[config.mk]
export PLATFORM = asap7
export DESIGN_NAME = clk_reset_seq
export DESIGN_NICKNAME = d
export VERILOG_FILES = /design/src/rtl/clk_reset_seq.sv
export SDC_FILE = /design/constraint.sdc
export NUM_CORES = 1
export LEC_CHECK = 0
export BUFFER_PORTS_ARGS = -buffer_cell BUFx2_ASAP7_75t_R
export CAP_MARGIN = 20
export CORE_UTILIZATION = 35
export CORNER = TC
export DETAILED_ROUTE_END_ITERATION = 8
export HOLD_SLACK_MARGIN = 2.0
export PLACE_DENSITY = 0.66
export SYNTH_ARGS = -nofsm -noshare
export SYNTH_HDL_FRONTEND = slang
export SYNTH_SLANG_ARGS = --single-unit
[constraint.sdc]
# times in ps, capacitances in fF
create_clock -name sys_clock -period 600 [get_ports sys_clock]
set_input_delay 30 -clock sys_clock [delete_from_list [all_inputs] [get_ports sys_clock]]
set_output_delay 30 -clock sys_clock [all_outputs]
set_load 5 [all_outputs]
[src/rtl/clk_reset_seq.sv]
// Power-on reset sequencer: filters MMCM lock, holds peripherals in reset,
// then staggers the core reset release and tracks lock losses seen in RUN.
`timescale 1ns/1ps

module clk_reset_seq #(
    parameter int LOCK_FILTER = 16,
    parameter int HOLD_CYCLES = 256,
    parameter int CORE_DELAY  = 32
) (
    input  logic       sys_clock,
    input  logic       reset,
    input  logic       locked,
    input  logic       soft_reset_req,
    input  logic       lock_lost_clr,
    output logic       periph_reset,
    output logic       core_resetn,
    output logic       ready,
    output logic       lock_lost,
    output logic [7:0] lock_loss_count
);

    localparam int MAX_AB = (LOCK_FILTER > HOLD_CYCLES) ? LOCK_FILTER : HOLD_CYCLES;
    localparam int MAX_P  = (MAX_AB > CORE_DELAY) ? MAX_AB : CORE_DELAY;
    localparam int CW     = (MAX_P > 1) ? $clog2(MAX_P) : 1;

    localparam logic [CW-1:0] FILTER_LAST  = CW'(LOCK_FILTER - 1);
    localparam logic [CW-1:0] HOLD_LAST    = CW'(HOLD_CYCLES - 1);
    localparam logic [CW-1:0] STAGGER_LAST = CW'(CORE_DELAY - 1);

    typedef enum logic [2:0] {
        WAIT_LOCK,
        FILTER,
        HOLD,
        STAGGER,
        RUN
    } state_t;

    state_t          r_state;
    state_t          w_nextState;
    logic [CW-1:0]   r_count;
    logic [CW-1:0]   w_nextCount;

    logic            r_lockedMeta;
    logic            r_lockedSync;

    logic            r_periphReset;
    logic            r_coreResetn;
    logic            r_ready;
    logic            r_lockLost;
    logic [7:0]      r_lossCount;

    logic            w_lockLoss;
    logic            w_runLoss;
    logic            w_periphNext;
    logic            w_runNext;
    logic            w_lostNext;
    logic [7:0]      w_lossCountNext;

    // locked comes from another domain; only the second flop is used downstream
    always_ff @(posedge sys_clock) begin
        if (reset) begin
            r_lockedMeta <= 1'b0;
            r_lockedSync <= 1'b0;
        end else begin
            r_lockedMeta <= locked;
            r_lockedSync <= r_lockedMeta;
        end
    end

    assign w_lockLoss = !r_lockedSync && (r_state != WAIT_LOCK);
    assign w_runLoss  = !r_lockedSync && (r_state == RUN);

    always_ff @(posedge sys_clock) begin
        if (reset) begin
            r_state         <= WAIT_LOCK;
            r_count         <= '0;
            r_periphReset   <= 1'b1;
            r_coreResetn    <= 1'b0;
            r_ready         <= 1'b0;
            r_lockLost      <= 1'b0;
            r_lossCount     <= 8'd0;
        end else begin
            r_state         <= w_nextState;
            r_count         <= w_nextCount;
            r_periphReset   <= w_periphNext;
            r_coreResetn    <= w_runNext;
            r_ready         <= w_runNext;
            r_lockLost      <= w_lostNext;
            r_lossCount     <= w_lossCountNext;
        end
    end

    // Lock loss outranks a soft request; every state change clears the counter
    always_comb begin
        w_nextState = r_state;
        w_nextCount = '0;
        if (w_lockLoss) begin
            w_nextState = WAIT_LOCK;
        end else begin
            case (r_state)
                WAIT_LOCK: begin
                    if (r_lockedSync) begin
                        w_nextState = FILTER;
                    end
                end
                FILTER: begin
                    if (r_count == FILTER_LAST) begin
                        w_nextState = HOLD;
                    end else begin
                        w_nextCount = r_count + 1'b1;
                    end
                end
                HOLD: begin
                    if (r_count == HOLD_LAST) begin
                        w_nextState = STAGGER;
                    end else begin
                        w_nextCount = r_count + 1'b1;
                    end
                end
                STAGGER: begin
                    if (soft_reset_req) begin
                        w_nextState = HOLD;
                    end else if (r_count == STAGGER_LAST) begin
                        w_nextState = RUN;
                    end else begin
                        w_nextCount = r_count + 1'b1;
                    end
                end
                RUN: begin
                    if (soft_reset_req) begin
                        w_nextState = HOLD;
                    end
                end
                default: begin
                    w_nextState = WAIT_LOCK;
                end
            endcase
        end
    end

    always_comb begin
        w_periphNext    = (w_nextState == WAIT_LOCK) || (w_nextState == FILTER) ||
                          (w_nextState == HOLD);
        w_runNext       = (w_nextState == RUN);
        w_lostNext      = r_lockLost;
        w_lossCountNext = r_lossCount;
        if (w_runLoss) begin
            w_lostNext = 1'b1;
            if (r_lossCount != 8'hFF) begin
                w_lossCountNext = r_lossCount + 8'd1;
            end
        end else if (lock_lost_clr) begin
            w_lostNext = 1'b0;
        end
    end

    assign periph_reset    = r_periphReset;
    assign core_resetn     = r_coreResetn;
    assign ready           = r_ready;
    assign lock_lost       = r_lockLost;
    assign lock_loss_count = r_lossCount;

endmodule

[asap7_excerpts/config.mk]
# From asap7/config.mk (excerpt)
# The design's config.mk overrides what is set with ?=.
export DONT_USE_CELLS          = *x1p*_ASAP7* *xp*_ASAP7*
export DONT_USE_CELLS          += SDF* ICG*
export IO_PLACER_H             ?= M4
export IO_PLACER_V             ?= M5
export PLACE_DENSITY ?= 0.60
export MIN_ROUTING_LAYER       ?= M2
export MIN_CLK_ROUTING_LAYER   ?= M4
export MAX_ROUTING_LAYER       ?= M7
[asap7_excerpts/tech.lef]
# From asap7/lef/asap7_tech_1x_201209.lef (excerpt)
LAYER M2
  TYPE ROUTING ;
  DIRECTION HORIZONTAL ;
  WIDTH 0.018 ;
  PITCH 0.045 0.036 ;
END M2
LAYER M3
  TYPE ROUTING ;
  DIRECTION VERTICAL ;
  PITCH 0.036 ;
  WIDTH 0.018 ;
END M3
LAYER M4
  TYPE ROUTING ;
  DIRECTION HORIZONTAL ;
  PITCH 0.048 ;
  WIDTH 0.024 ;
END M4
LAYER M5
  TYPE ROUTING ;
  DIRECTION VERTICAL ;
  PITCH 0.048 ;
  WIDTH 0.024 ;
END M5
LAYER M6
  TYPE ROUTING ;
  DIRECTION HORIZONTAL ;
  PITCH 0.064 ;
  WIDTH 0.032 ;
END M6
LAYER M7
  TYPE ROUTING ;
  DIRECTION VERTICAL ;
  PITCH 0.064 ;
  WIDTH 0.032 ;
  TYPE ROUTING ;
  DIRECTION VERTICAL ;
END M7
# From asap7/lef/asap7sc7p5t_28_R_1x_220121a.lef (excerpt)
SITE asap7sc7p5t
  CLASS CORE ;
  SIZE 0.054 BY 0.270 ;
END asap7sc7p5t
[asap7_excerpts/setRC.tcl]
# From asap7/setRC.tcl (excerpt)
# Resistance in kohm and capacitance in fF, per um of wire. Final timing uses extracted values instead.
set_layer_rc -layer M2 -resistance 4.62311E-02 -capacitance 1.84542E-01
set_layer_rc -layer M3 -resistance 3.63251E-02 -capacitance 1.53955E-01
set_layer_rc -layer M4 -resistance 2.03083E-02 -capacitance 1.89434E-01
set_layer_rc -layer M5 -resistance 1.93005E-02 -capacitance 1.71593E-01
set_layer_rc -layer M6 -resistance 1.18619E-02 -capacitance 1.76146E-01
set_layer_rc -layer M7 -resistance 1.25311E-02 -capacitance 1.47030E-01
set_wire_rc -signal -resistance 3.23151E-02 -capacitance 1.73323E-01
set_wire_rc -clock -resistance 5.13971E-02 -capacitance 1.44549E-01
[asap7_excerpts/cells.lib]
/* Excerpt of the cell library that the flow read, with its values unchanged. Cells: for some kinds
   of gate, the type with the most total area after synthesis of the first run. It also covers part
   of the worst setup path after synthesis of the first run. Delay tables are given for some arcs of
   that path, cut to the rows and columns near its slews and loads. Where several tables fit an
   arc's edges, the slowest sets its delay; tables that set no delay on this path are left out. The
   other tables are samples, cut to their first index points. All files have the units and
   conditions of the first. Everything else is left out. */
/* asap7/lib/NLDM/asap7sc7p5t_INVBUF_RVT_TT_nldm_220122.lib.gz */
library (asap7sc7p5t_INVBUF_RVT_TT_nldm_211120) {
  delay_model : table_lookup;
  capacitive_load_unit (1,ff);
  leakage_power_unit : "1pW";
  time_unit : "1ps";
  voltage_unit : "1V";
  input_threshold_pct_fall : 50;
  input_threshold_pct_rise : 50;
  nom_temperature : 25;
  nom_voltage : 0.7;
  output_threshold_pct_fall : 50;
  output_threshold_pct_rise : 50;
  slew_lower_threshold_pct_fall : 10;
  slew_lower_threshold_pct_rise : 10;
  slew_upper_threshold_pct_fall : 90;
  slew_upper_threshold_pct_rise : 90;
  operating_conditions (PVT_0P7V_25C) {
    process : 1;
    temperature : 25;
    voltage : 0.7;
  }
  lu_table_template (delay_template_7x7_x1) {
    variable_1 : input_net_transition;
    variable_2 : total_output_net_capacitance;
  }
  cell (BUFx6f_ASAP7_75t_R) {
    area : 0.1458;
    pin (Y) {
      direction : output;
      function : "A";
      timing () {
        related_pin : "A";
        timing_sense : positive_unate;
        timing_type : combinational;
        cell_fall (delay_template_7x7_x1) {
          index_1 ("10, 20");
          index_2 ("2.88, 5.76, 11.52");
          values ( \
            "17.6858, 19.9362, 23.7036", \
            "21.2604, 23.4789, 27.2467" \
          );
        }
      }
    }
    pin (A) {
      direction : input;
      capacitance : 1.20287;
    }
  }
  cell (INVx1_ASAP7_75t_R) {
    area : 0.04374;
    leakage_power () {
      value : 51.1588;
    }
    pin (Y) {
      direction : output;
      function : "!A";
    }
    pin (A) {
      direction : input;
      capacitance : 0.619928;
    }
  }
}
/* asap7/lib/NLDM/asap7sc7p5t_OA_RVT_TT_nldm_211120.lib.gz */
library (asap7sc7p5t_OA_RVT_TT_nldm_211120) {
  lu_table_template (delay_template_7x7_x1) {
    variable_1 : input_net_transition;
    variable_2 : total_output_net_capacitance;
  }
  power_lut_template (power_template_7x7_x1) {
    variable_1 : input_transition_time;
    variable_2 : total_output_net_capacitance;
  }
  cell (OA211x2_ASAP7_75t_R) {
    area : 0.11664;
    leakage_power () {
      value : 158.446;
    }
    pin (Y) {
      direction : output;
      function : "(A1 * B * C) + (A2 * B * C)";
      timing () {
        related_pin : "B";
        timing_sense : positive_unate;
        timing_type : combinational;
        when : "(A1 * A2 * C)";
        cell_fall (delay_template_7x7_x1) {
          index_1 ("10, 20");
          index_2 ("1.44, 2.88, 5.76");
          values ( \
            "36.8354, 40.8781, 47.2683", \
            "40.1358, 44.159, 50.5925" \
          );
        }
      }
      internal_power () {
        related_pin : "C";
        when : "(!A1 * A2 * B)";
        rise_power (power_template_7x7_x1) {
          index_1 ("5, 10, 20");
          index_2 ("1.44, 2.88");
          values ( \
            "0.182451, 0.188444", \
            "0.18054, 0.186668", \
            "0.179179, 0.184837" \
          );
        }
      }
    }
    pin (A1) {
      direction : input;
      capacitance : 0.488092;
    }
    pin (A2) {
      direction : input;
      capacitance : 0.516908;
    }
    pin (B) {
      direction : input;
      capacitance : 0.393812;
    }
    pin (C) {
      direction : input;
      capacitance : 0.404454;
    }
  }
  cell (OAI21x1_ASAP7_75t_R) {
    area : 0.11664;
    pin (Y) {
      direction : output;
      function : "(!A1 * !A2) + (!B)";
      timing () {
        related_pin : "A2";
        timing_sense : negative_unate;
        timing_type : combinational;
        cell_rise (delay_template_7x7_x1) {
          index_1 ("5, 10, 20");
          index_2 ("0.72, 1.44");
          values ( \
            "10.3322, 13.1683", \
            "11.6909, 14.5349", \
            "14.1583, 17.2087" \
          );
        }
      }
    }
    pin (A1) {
      direction : input;
      capacitance : 1.1124;
    }
    pin (A2) {
      direction : input;
      capacitance : 0.952497;
    }
    pin (B) {
      direction : input;
      capacitance : 1.25069;
    }
  }
}
/* asap7/lib/NLDM/asap7sc7p5t_SEQ_RVT_TT_nldm_220123.lib */
library (asap7sc7p5t_SEQ_RVT_TT_nldm_220123) {
  lu_table_template (delay_template_7x7) {
    variable_1 : input_net_transition;
    variable_2 : total_output_net_capacitance;
  }
  power_lut_template (passive_power_template_7x1) {
    variable_1 : input_transition_time;
  }
  cell (DFFHQNx1_ASAP7_75t_R) {
    area : 0.2916;
    leakage_power () {
      value : 229.737;
    }
    pin (QN) {
      direction : output;
      function : "IQN";
      timing () {
        related_pin : "CLK";
        timing_sense : non_unate;
        timing_type : rising_edge;
        cell_fall (delay_template_7x7) {
          index_1 ("5, 10, 20");
          index_2 ("2.88, 5.76, 11.52");
          values ( \
            "58.9449, 71.3712, 92.0028", \
            "60.6831, 73.1098, 93.7363", \
            "63.9543, 76.3841, 97.0178" \
          );
        }
      }
    }
    pin (CLK) {
      direction : input;
      capacitance : 0.474736;
      internal_power () {
        when : "(!D * !QN)";
        fall_power (passive_power_template_7x1) {
          index_1 ("5, 10, 20");
          values ( \
            "0.573837, 0.570405, 0.564506" \
          );
        }
      }
    }
    pin (D) {
      direction : input;
      capacitance : 0.558822;
    }
    ff (IQN,IQNN) {
      clocked_on : "CLK";
      next_state : "!D";
    }
  }
}
/* asap7/lib/NLDM/asap7sc7p5t_SIMPLE_RVT_TT_nldm_211120.lib.gz */
library (asap7sc7p5t_SIMPLE_RVT_TT_nldm_211120) {
  lu_table_template (delay_template_7x7_x1) {
    variable_1 : input_net_transition;
    variable_2 : total_output_net_capacitance;
  }
  cell (AND2x2_ASAP7_75t_R) {
    area : 0.08748;
    leakage_power () {
      value : 149.786;
    }
    pin (Y) {
      direction : output;
      function : "(A * B)";
    }
    pin (A) {
      direction : input;
      capacitance : 0.483326;
    }
    pin (B) {
      direction : input;
      capacitance : 0.526322;
    }
  }
  cell (OR4x1_ASAP7_75t_R) {
    area : 0.10206;
    pin (Y) {
      direction : output;
      function : "(A) + (B) + (C) + (D)";
      timing () {
        related_pin : "A";
        timing_sense : positive_unate;
        timing_type : combinational;
        cell_fall (delay_template_7x7_x1) {
          index_1 ("40, 80");
          index_2 ("0.72, 1.44");
          values ( \
            "40.6072, 44.657", \
            "49.3428, 53.5045" \
          );
        }
      }
      timing () {
        related_pin : "C";
        timing_sense : positive_unate;
        timing_type : combinational;
        cell_fall (delay_template_7x7_x1) {
          index_1 ("10, 20");
          index_2 ("0.72, 1.44");
          values ( \
            "37.0221, 41.0928", \
            "39.0437, 43.1296" \
          );
        }
      }
    }
    pin (A) {
      direction : input;
      capacitance : 0.596175;
    }
    pin (B) {
      direction : input;
      capacitance : 0.551855;
    }
    pin (C) {
      direction : input;
      capacitance : 0.547777;
    }
    pin (D) {
      direction : input;
      capacitance : 0.567232;
    }
  }
}
* Word level (Yosys, flattened, before mapping)
Index checks and enable logic that the tools add are counted.
Storage, ports and cells: output and inout bits 12, input bits 5, register bits 24
Cells by class: add/subtract/negate cells 2, reduce and logical (&&, ||, !) cells 11, multiplexer cells 15, equal/unequal tests 11
Operators with widths (count):
- $mux W8 | 4
- $pmux W8 S3 | 1
- $mux W3 | 7
- $add A8 B1 Y8 const B | 2
- $pmux W3 S5 | 1
- $eq A3 B2 Y1 const B | 3
- $eq A8 B4 Y1 const B | 1
- $eq A8 B5 Y1 const B | 1
- $eq A8 B8 Y1 const B | 1
- $ne A8 B8 Y1 const B | 1
- $eq A3 B1 Y1 const B | 2
- $eq A3 B3 Y1 const B | 2
- $logic_not A3 Y1 | 2
- $reduce_bool A3 Y1 | 1
- $logic_and A1 B1 Y1 | 2
- $logic_or A1 B1 Y1 | 2
- $mux W1 | 2
- $reduce_and A2 Y1 | 1
- $reduce_bool A2 Y1 | 1
- $reduce_or A2 Y1 | 1
- $logic_not A1 Y1 | 1

* Longest topological paths before layout
Gate-level depths: netlist of the first run.
word-level depth 8, depth in mapped cells 6, mapped depth without buffers 5

* Worst setup path after synthesis of the first run
OpenSTA, ideal clock, no wires.
path kind reg2reg, start register r_count[0], end register r_periphReset, in the netlist periph_reset, stages on the path, launching flop included 7, path buffers 1, clock period less this slack 269.5 ps, arrival time 249.0 ps, library setup time 20.6 ps, required time 579.4 ps, path slack 330.5 ps, cells stage by stage DFFHQNx1 OR4x1 BUFx6f OR4x1 OA211x2 OA221x2 OAI21x1
Between the ends: word-level cells in the longest chain between the ends 8
Ends and longest elaborated chain:
- from (decl) | line 40 | logic [CW-1:0] r_count;
- from (signal assigned) | line 84 | r_count <= w_nextCount;
- $eq A8 B5 Y1 | line 123 | end else if (r_count == STAGGER_LAST) begin
- $mux W3 | line 123
- $mux W3 | line 121 | if (soft_reset_req) begin
- $pmux W3 S5 (*) | line 100 | case (r_state)
- $mux W3 (*) | line 97 | if (w_lockLoss) begin
- $eq A3 B1 Y1 / $logic_not A3 Y1 (equally long branches) | line 142 | w_periphNext = (w_nextState == WAIT_LOCK) || (w_nextState == FILTER) ||
- $logic_or A1 B1 Y1 | line 142
- $logic_or A1 B1 Y1 (*) | line 142
- to (signal assigned) | line 85 | r_periphReset <= w_periphNext;
- to (decl) | line 46 | logic r_periphReset;
Every way passes the cells marked *; elsewhere a longest branch is shown, timed or not. A chain may end at the register's enable or synchronous reset.

* Final worst setup path of the first run
Ends and elaborated chain as after synthesis.

* Use of the excerpt's cells after synthesis of the first run
Cells by type:
- DFFHQNx1 | count 23, total area 6.707 um2
- OA211x2 | count 10, total area 1.166 um2
- INVx1 | count 16, total area 0.700 um2
- AND2x2 | count 7, total area 0.612 um2
- OAI21x1 | count 5, total area 0.583 um2
- OR4x1 | count 5, total area 0.510 um2
- BUFx6f | count 1, total area 0.146 um2
- types not in the excerpt (23) | count 58, total area 6.299 um2
- all cells | count 125, total area 16.723 um2

* Slew, load and delay along the worst setup path after synthesis of the first run
OpenSTA, ideal clock, no wires.
Launch: path kind reg2reg, launch clock arrival 0.0 ps
Arc by arc:
- DFFHQNx1 | timing arc CLK -> QN, transitions rise -> fall, input slew 0.0 ps, output load 4.11 fF, cell delay 62.5 ps, arrival at the output 62.5 ps
- OR4x1 | timing arc A -> Y, transitions fall -> fall, input slew 42.7 ps, output load 1.20 fF, cell delay 43.9 ps, arrival at the output 106.4 ps
- BUFx6f | timing arc A -> Y, transitions fall -> fall, input slew 17.8 ps, output load 5.21 fF, cell delay 22.3 ps, arrival at the output 128.7 ps
- OR4x1 | timing arc C -> Y, transitions fall -> fall, input slew 10.7 ps, output load 0.39 fF, cell delay 35.3 ps, arrival at the output 164.0 ps
- OA211x2 | timing arc B -> Y, transitions fall -> fall, input slew 11.8 ps, output load 2.32 fF, cell delay 39.9 ps, arrival at the output 203.9 ps
- OA221x2 | timing arc B1 -> Y, transitions fall -> fall, input slew 18.6 ps, output load 0.95 fF, cell delay 33.5 ps, arrival at the output 237.4 ps
- OAI21x1 | timing arc A2 -> Y, transitions fall -> rise, input slew 12.1 ps, output load 0.56 fF, cell delay 11.6 ps, arrival at the output 249.0 ps
End of the path: arrival time 249.0 ps, required time 579.4 ps, path slack 330.5 ps

==> results of run 1 <==
state kept, by name (all words and copies together) (netlist names):
signal / flops
lock_loss_count: 8
r_count: 8
r_state: 3
lock_lost: 1
periph_reset: 1
r_lockedMeta: 1
r_lockedSync: 1
cell type report:
type / instances / area, um2
Timing Repair Buffer: 19 / 1.39
Tap cell: 50 / 1.46
Clock buffer: 4 / 0.292
Fill cell: 219 / 26.9
Inverter: 17 / 0.758
Sequential cell: 23 / 6.71
Multi-Input combinational cell: 80 / 8.82
worst register-to-register path: stages (launching register included):
cell and delay, ps:
DFFHQNx1 76, OR4x1 65, OR4x1 44, OA211x2 42, OA221x2 34, OAI21x1 12
report_power, final:
group / switching [W] / internal [W]
clock: 0.0000135 / 0.00000683
combinational: 0.00000148 / 0.00000125
sequential: 0.000000210 / 0.0000451
worst max path at each step:
stage               start           end  slack (ps)
2_1_floorplan  r_count[0]  periph_reset         330
6_report       r_count[0]  periph_reset         319
3_5_place_dp   r_count[0]  periph_reset         321
5_1_grt        r_count[0]  periph_reset         311
4_1_cts        r_count[0]  periph_reset         321
3_3_place_gp   r_count[0]  periph_reset         323
kinds of logic (layout without fill, tap and decap cells):
family                 after synthesis  count (layout)  share of synthesized area
AO/OA/AOI/OAI                       28              28                      0.206
XOR/XNOR                             4               4                     0.0384
buffers and inverters               22              40                     0.0715
flip-flops                          23              23                      0.401
AND/OR/NAND/NOR                     48              48                      0.283
metrics by stage:
step,std cells,total power [W],setup slack (ps)
after floorplan,125,0.0000492,330
after global placement,186,0.0000498,323
after detailed placement,186,0.0000498,321
after CTS,192,0.0000686,321
after global routing,193,0.0000701,311
final,193,0.0000684,319
layout by cell type (no fill, tap or decap), drive strengths merged, types with 2 or more instances in the layout:
master   n
OR2      4
OA21     5
OR3      5
AND4     3
OR4      5
BUF     23
INV     17
DFFHQN  23
AO21     3
AND3     7
OA211   10
AOI211   2
OR5      3
XNOR2    2
OAI21    5
XOR2     2
AND2     7
NOR2     6
NAND2    5
layer usage:
metal  vias to the layer above  routed length [um]  global-route usage
M1                         473                   -                   -
M2                         633                 102              0.0973
M6                           0                   0                   0
M7                           -                   0                   0
M5                           0                  14              0.0203
M4                          16                  23              0.0168
M3                          67                 143              0.0962
timing repair:
action,CTS,global route
hold buffers,2,1
endpoints found under the hold margin,4,1
endpoints found under the setup margin,0,0
==> flow_summary.yaml, run 1 <==
timing:
  setup_violations: 0
  maxSlewViolCount: 0
  finalHoldViolations: 0
  worst-slew-pin-transition_ps: 66.9
  final.hold.worst_slack_ps: 9.67
  final_period_utilization: 0.468
  finalCriticalPeriod_ps: 281
  rsz0062_at_grt: "no"
  fin_clk_skew_ps: 4.58
  fin_tns_setup_ps: 0
  fmax_ghz: 3.56
  max_slew_margin: 0.791
die:
  die_width_um: 8.91
  design.portCount: 17
  initial_core_utilization: 0.361
  design.core.area_um2: 46.3
  placementRows: 25
  die_h_um: 8.91
  dieArea_um2: 79.4
routing:
  drt_iter0_drc: 56
  vias: 1189
  drtPass1Iterations: 2
  avgRoutedWirePerCell_um: 1.47
  routed_via_density: 6.16
  drc_violation_count_after_routing: 0
  antenna_violating_nets_post_route: 0
  route.final.wire_length_um: 284
cts:
  cts_tree: "done"
  clock_insertion_delay_at_the_later_pin_of_the_skew_report_ps: 49
  post_cts_setup_bufs: 0
  clk_pin_slew_ps: 39
  cts.path.max_buffers: 2
  cts_repair_resize_count: 0
  cts-htree-levels: 1
  ctsRootBufferMaster: "BUFx2"
  clock_sinks: 23
  cts_inserted_buffers: 3
yosys:
  yosys_warnings: 1
  ys_seq_elements: 23
  synth_top_flop_cell: "DFFHQNx1"
  postSynthNetCount: 130
  synth.cell_area_um2: 16.7
  synthDistinctLibCells: 30
  synth.largest_area_cell: "DFFHQNx1"
  async_reset_ff_frac: 0
  post-synth-top-count-cell: "DFFHQNx1"
  synth.top_cell.area_share: 0.401
  synth.yosys.seq_area_share: 0.401
  synth.cells.most_frequent: "DFFHQNx1, INVx1, OA211x2, AND2x2"
  synthTopCellsByArea: "DFFHQNx1, OA211x2, INVx1"
  syn_inst: 125
  syn_area_per_cell_um2: 0.134
final_layout:
  final_util: 0.420
  final_net_count: 149
  ratio_of_cells_with_drive_above_1_in_the_final_layout: 0.420
  synthesis_to_finish_area_growth_pct: 16.1
  antenna_fix_cells: 0
  final_design_area_no_fill_um2: 19.4
pwr:
  total_leakage_power_nw: 17.9
  ir_drop_v: 0.000745
  power_density_nw_per_um2: 3520
hold_path:
  hold_start: "locked"
  hold-path-endpoint: "r_lockedMeta"
  whs_path_depth: 3
  worstHoldPathType: "primary input to flop"
setup_path:
  critical-path-top-cell-by-count: "OR4x1"
  critical-path-max-stage-delay_ps: 76
  crit_arrival_ps: 321
  critical_path.n_buffers_inverters: 0
  critical_path_cell_count: 5
  timing.setup.critical_path_class: "flop to flop"
  timing.critical_path.fanout_max: 7
  critical_path.reg2reg.startpoint: "r_count[0]"
  cp-end-kind: "flop"
  r2r_slack_ps: 319
  critical-path-top-delay-family: "simple AND/OR/NAND/NOR gates"
  path_cells: "OR4x1 -> OR4x1 -> OA211x2 -> OA221x2 -> OAI21x1"
  r2r_end: "periph_reset"
  rr_worst_depth: 5
  cp-start-kind: "flop"
  critPathSlowestCell: "DFFHQNx1"
  critPathRequiredTime_ps: 640
placement:
  final_replace_weighted_congestion: 0.504
  placed_cell_area_um2: 18.9
  portBuffers: 16
  dp_hpwl_um: 220
global_route:
  grt_pass1_wl_um: 487
  grt_start_max_net_pins: 13
  grt_overflow_total: 0
  number_of_global_route_vias_before_repair: 1110
  groute.usage.overall: 0.0475
run_status:
  outcome: "finished clean"
job:
  maxCapViolations: 0
(Power assumes the default switching activity.)
==> run 2, diff against run 1 <==
==> constraint.sdc (replaced) <==
# times in ps, capacitances in fF
create_clock -name sys_clock -period 267 [get_ports sys_clock]
set_input_delay 13.35 -clock sys_clock [delete_from_list [all_inputs] [get_ports sys_clock]]
set_output_delay 13.35 -clock sys_clock [all_outputs]
set_load 5 [all_outputs]
==> run 2 against run 1 <==
Non-clock buffer count grew 17. Clock-buffer cell count is the same. Critical path depth grew 1. Critical endpoint is now r_count[2]. Largest cell class unchanged. Largest power group unchanged.
==> flow_summary.yaml, run 2 (synthesis results as in run 1) <==
timing:
  rsz0062_at_grt: "yes"
  fin_tns_setup_ps: 0
  finalCriticalPeriod_ps: 261
  setup_violations: 0
  max_slew_margin: 0.787
  worst-slew-pin-transition_ps: 68.3
  fin_clk_skew_ps: 4.67
  fmax_ghz: 3.83
  maxSlewViolCount: 0
  final_period_utilization: 0.977
  finalHoldViolations: 0
setup_path:
  critical-path-top-cell-by-count: "OR4x1"
  critPathRequiredTime_ps: 321
  critical-path-max-stage-delay_ps: 71
  crit_arrival_ps: 314
  critical-path-top-delay-family: "simple AND/OR/NAND/NOR gates"
  r2r_slack_ps: 6
  cp-start-kind: "flop"
  path_cells: "OR4x1 -> BUFx3 -> OR4x1 -> OA211x2 -> OA21x2 -> AND3x1"
  timing.setup.critical_path_class: "flop to flop"
  critical_path.n_buffers_inverters: 1
  critPathSlowestCell: "DFFHQNx1"
  timing.critical_path.fanout_max: 4
  cp-end-kind: "flop"
die:
  design.core.area_um2: 46.3
  die_width_um: 8.91
  design.portCount: 17
  dieArea_um2: 79.4
  placementRows: 25
  die_h_um: 8.91
  initial_core_utilization: 0.361
placement:
  portBuffers: 16
  final_replace_weighted_congestion: 0.516
  placed_cell_area_um2: 20.0
  dp_hpwl_um: 230
  dp_cells: 198
global_route:
  number_of_global_route_vias_before_repair: 1172
  grt_start_max_net_pins: 13
  groute.usage.overall: 0.0481
  grt_overflow_total: 0
  grt_pass1_wl_um: 495
routing:
  routed_via_density: 5.67
  avgRoutedWirePerCell_um: 1.36
  antenna_violating_nets_post_route: 0
  drc_violation_count_after_routing: 0
  route.final.wire_length_um: 286
  drtPass1Iterations: 3
  vias: 1190
  drt_iter0_drc: 13
cts:
  ctsRootBufferMaster: "BUFx2"
  clock_insertion_delay_at_the_later_pin_of_the_skew_report_ps: 49
  cts-htree-levels: 1
  clk_pin_slew_ps: 41
  cts_repair_resize_count: 0
  cts_inserted_buffers: 3
  clock_sinks: 23
  cts.path.max_buffers: 2
  cts_tree: "done"
final_layout:
  synthesis_to_finish_area_growth_pct: 24.6
  mostFrequentLayoutCell: "BUFx2"
  antenna_fix_cells: 0
  final_design_area_no_fill_um2: 20.8
  final_net_count: 166
  final_util: 0.450
  top_library_cells_by_usage_in_the_layout_fill_and_taps_aside: "BUFx2, DFFHQNx1, INVx1"
  final_cell_count_no_fill: 210
  ratio_of_cells_with_drive_above_1_in_the_final_layout: 0.481
job:
  maxCapViolations: 0
pwr:
  power_density_nw_per_um2: 7510
  finalPower_w: 0.000156
  total_leakage_power_nw: 20.8
  ir_drop_v: 0.00181
run_status:
  outcome: "finished clean"
hold_path:
  worstHoldPathType: "primary input to flop"
## run 2: changes by cell type in the layout (fill, tap and decap cells not counted), sizes merged
cell | previous run | this run
BUF | 23 | 40
## run 2: final cells by class
class / count / area [um2]
clock buffers: 4 / 0.292
multi-input cells: 80 / 8.82
inverters: 17 / 0.758
flip-flops and latches: 23 / 6.71
fillers: 247 / 25.5
well taps: 50 / 1.46
repair buffers: 36 / 2.80
## run 2: report_power, final
group	internal (W)	total, W	leakage, nW	switching (W)
Sequential	0.000101	0.000102	5.04	0.000000324
Combinational	0.00000388	0.00000771	15.4	0.00000381
Clock	0.0000154	0.0000471	0.273	0.0000317
Total	0.000121	0.000156	20.8	0.0000358
## run 2: stage by stage
| step | hold WS (ps) | worst slack [ps] |
|---|---|---|
| 2_1_floorplan | 19.4 | -2.53 |
| 3_3_place_gp | 36.0 | 7.74 |
| 3_5_place_dp | 36.7 | 3.63 |
| 4_1_cts | 8.90 | 2.62 |
| 5_1_grt | 9.56 | -0.0945 |
| 6_report | 8.56 | 6.19 |
## run 2: repair_timing
item                                   in CTS  in global routing
setup buffers                               0                  0
endpoints found under the hold margin       8                  0
hold buffers                                8                  0
setup endpoints to repair                   0                  4
## run 2: per-layer routing
| layer | wire length (um) | global-route usage |
|---|---|---|
| M2 | 112 | 0.0992 |
| M4 | 18 | 0.0126 |
| M6 | 0 | 0 |
| M5 | 7 | 0.0137 |
| M7 | 0 | 0 |
| M3 | 147 | 0.106 |
## run 2: worst register-to-register path, stage by stage, from the launching register on
cell and delay (ps):
DFFHQNx1 71, OR4x1 47, BUFx3 26, OR4x1 36, OA211x2 40, OA21x2 28, AND3x1 17
## run 2: worst paths after layout
kind                      from            to  depth (start not counted)
setup / recovery    r_count[2]    r_count[2]                          6
hold / removal          locked  r_lockedMeta                          4
setup reg to reg    r_count[2]    r_count[2]                          6
hold reg to reg   r_lockedMeta  r_lockedSync                          1
==> run 3, diff against run 2 <==
--- a/config.mk
+++ b/config.mk
@@ -7,11 +7,11 @@
 export LEC_CHECK = 0
 export BUFFER_PORTS_ARGS = -buffer_cell BUFx2_ASAP7_75t_R
 export CAP_MARGIN = 20
-export CORE_UTILIZATION = 35
+export CORE_UTILIZATION = 56
 export CORNER = TC
 export DETAILED_ROUTE_END_ITERATION = 8
 export HOLD_SLACK_MARGIN = 2.0
-export PLACE_DENSITY = 0.66
+export PLACE_DENSITY = 0.9
 export SYNTH_ARGS = -nofsm -noshare
 export SYNTH_HDL_FRONTEND = slang
 export SYNTH_SLANG_ARGS = --single-unit
==> constraint.sdc (replaced) <==
# times in ps, capacitances in fF
create_clock -name sys_clock -period 267 [get_ports sys_clock]
set_input_delay 13.35 -clock sys_clock [delete_from_list [all_inputs] [get_ports sys_clock]]
set_output_delay 13.35 -clock sys_clock [all_outputs]
set_load 0.5 [all_outputs]
==> run 3 against run 2 <==
Cell count decreased by 2.9%. Power increased by 7.3%. Critical path depth unchanged. Non-clock buffer count increased by 6. Critical path type unchanged.
==> flow_summary.yaml, run 3 (synthesis results as in run 1) <==
cts:
  clk_pin_slew_ps: 41
  cts.path.max_buffers: 2
  cts_inserted_buffers: 3
  cts_repair_resize_count: 0
  clock_insertion_delay_at_the_later_pin_of_the_skew_report_ps: 49
  ctsRootBufferMaster: "BUFx2"
  cts_tree: "done"
  clock_sinks: 23
  cts-htree-levels: 1
setup_path:
  timing.critical_path.fanout_max: 5
  critPathRequiredTime_ps: 319
  timing.setup.critical_path_class: "flop to flop"
  crit_arrival_ps: 317
  cp-start-kind: "flop"
  cp-end-kind: "flop"
final_layout:
  antenna_fix_cells: 0
  top_library_cells_by_usage_in_the_layout_fill_and_taps_aside: "BUFx2, DFFHQNx1, BUFx3"
  fill_cells: 130
  final_design_area_no_fill_um2: 21.1
  final_util: 0.763
  mostFrequentLayoutCell: "BUFx2"
  final_net_count: 172
  synthesis_to_finish_area_growth_pct: 26.4
  register_area_um2: 6.71
  ratio_of_cells_with_drive_above_1_in_the_final_layout: 0.500
  area_taken_by_multi_input_logic_gates_um2: 8.82
global_route:
  number_of_global_route_vias_before_repair: 1226
  grt_start_max_net_pins: 14
  grt_overflow_total: 0
  grt_pass1_wl_um: 513
  groute.usage.overall: 0.0669
die:
  initial_core_utilization: 0.604
  design.portCount: 17
  design.core.area_um2: 27.7
  die_h_um: 7.46
  dieArea_um2: 55.7
  die_width_um: 7.46
  placementRows: 19
placement:
  final_replace_weighted_congestion: 0.502
  placed_cell_area_um2: 19.7
  setup_slack_at_placement_ps: 2.04
  dp_hpwl_um: 230
  portBuffers: 16
routing:
  drtPass1Iterations: 2
  antenna_violating_nets_post_route: 0
  route.layer.m2.wl_um: 114
  routed-wl-m4_um: 30
  drt_iter0_drc: 27
  routed_via_density: 6.35
  route.final.wire_length_um: 305
  drc_violation_count_after_routing: 0
  avgRoutedWirePerCell_um: 1.50
  dr_wl_m3_um: 151
  vias: 1295
timing:
  setup_violations: 0
  max_slew_margin: 0.787
  maxSlewViolCount: 0
  final_period_utilization: 0.991
  finalHoldViolations: 0
  finalCriticalPeriod_ps: 264
  fin_clk_skew_ps: 5.17
  fmax_ghz: 3.78
  final.setup.worst_slack_ps: 2.50
  rsz0062_at_grt: "yes"
  worst-slew-pin-transition_ps: 68.1
pwr:
  total_leakage_power_nw: 22.3
  ir_drop_v: 0.00373
  power_density_nw_per_um2: 7940
job:
  maxCapViolations: 0
hold_path:
  worstHoldPathType: "primary input to flop"
run_status:
  outcome: "finished clean"
==> run 3: cell count changes in the layout (fill, tap and decap cells not counted) <==
cell    change
BUFx3       +6
BUFx10      +1
BUFx2       -1
==> run 3: path summary, 6_finish.rpt <==
path                            cells past startpoint  slack, ps          from                 end
worst max-delay path                                6          3    r_count[1]          r_count[4]
worst min-delay path                                4          5         reset  lock_loss_count[0]
worst max register to register                      6          3    r_count[1]          r_count[4]
worst min register to register                      1         49  r_lockedMeta        r_lockedSync
==> run 3: timing repair <==
item	4_1_cts	5_1_grt
hold buffers	8	0
hold endpoints to repair	8	0
endpoints found under the setup margin	0	7
setup buffers	0	5
==> run 3: cell type report <==
cell class,instances,share of cell area
Tap cell,38,0.0524
Sequential cell,23,0.317
Inverter,17,0.0359
Clock buffer,4,0.0200
Multi-Input combinational cell,80,0.417
Timing Repair Buffer,42,0.157
==> run 3: worst max-delay path: stages, from the launching register on <==
cell	delay, ps
DFFHQNx1	65
BUFx3	25
OR5x2	58
OR4x1	49
AND2x2	27
OA21x2	27
AND3x1	18
==> run 3: per-layer routing <==
metal  vias to the layer above  track usage  share of wire
M2                         682        0.152           0.37
M4                          16       0.0174          0.098
M1                         519            -              -
M6                           0            0              0
M7                           -            0              0
M5                           0       0.0177          0.030
M3                          78        0.137           0.50
==> run 3: report_power, final <==
group	internal [W]	total (W)	switching [W]	leakage (nW)
sequential	0.000101	0.000102	0.000000337	5.04
clock	0.0000273	0.0000586	0.0000313	0.512
combinational	0.00000371	0.00000758	0.00000385	16.8
total	0.000132	0.000168	0.0000355	22.3
==> run 3: per-stage QoR <==
step	hold WS, ps	total power, W	cells	TNS [ps]
2_1_floorplan	19.4	0.000110	125	-2.53
3_3_place_gp	36.1	0.000112	187	0
3_5_place_dp	36.7	0.000112	187	0
4_1_cts	4.99	0.000168	199	0
5_1_grt	5.70	0.000171	204	-15.7
6_report	5.21	0.000168	204	0
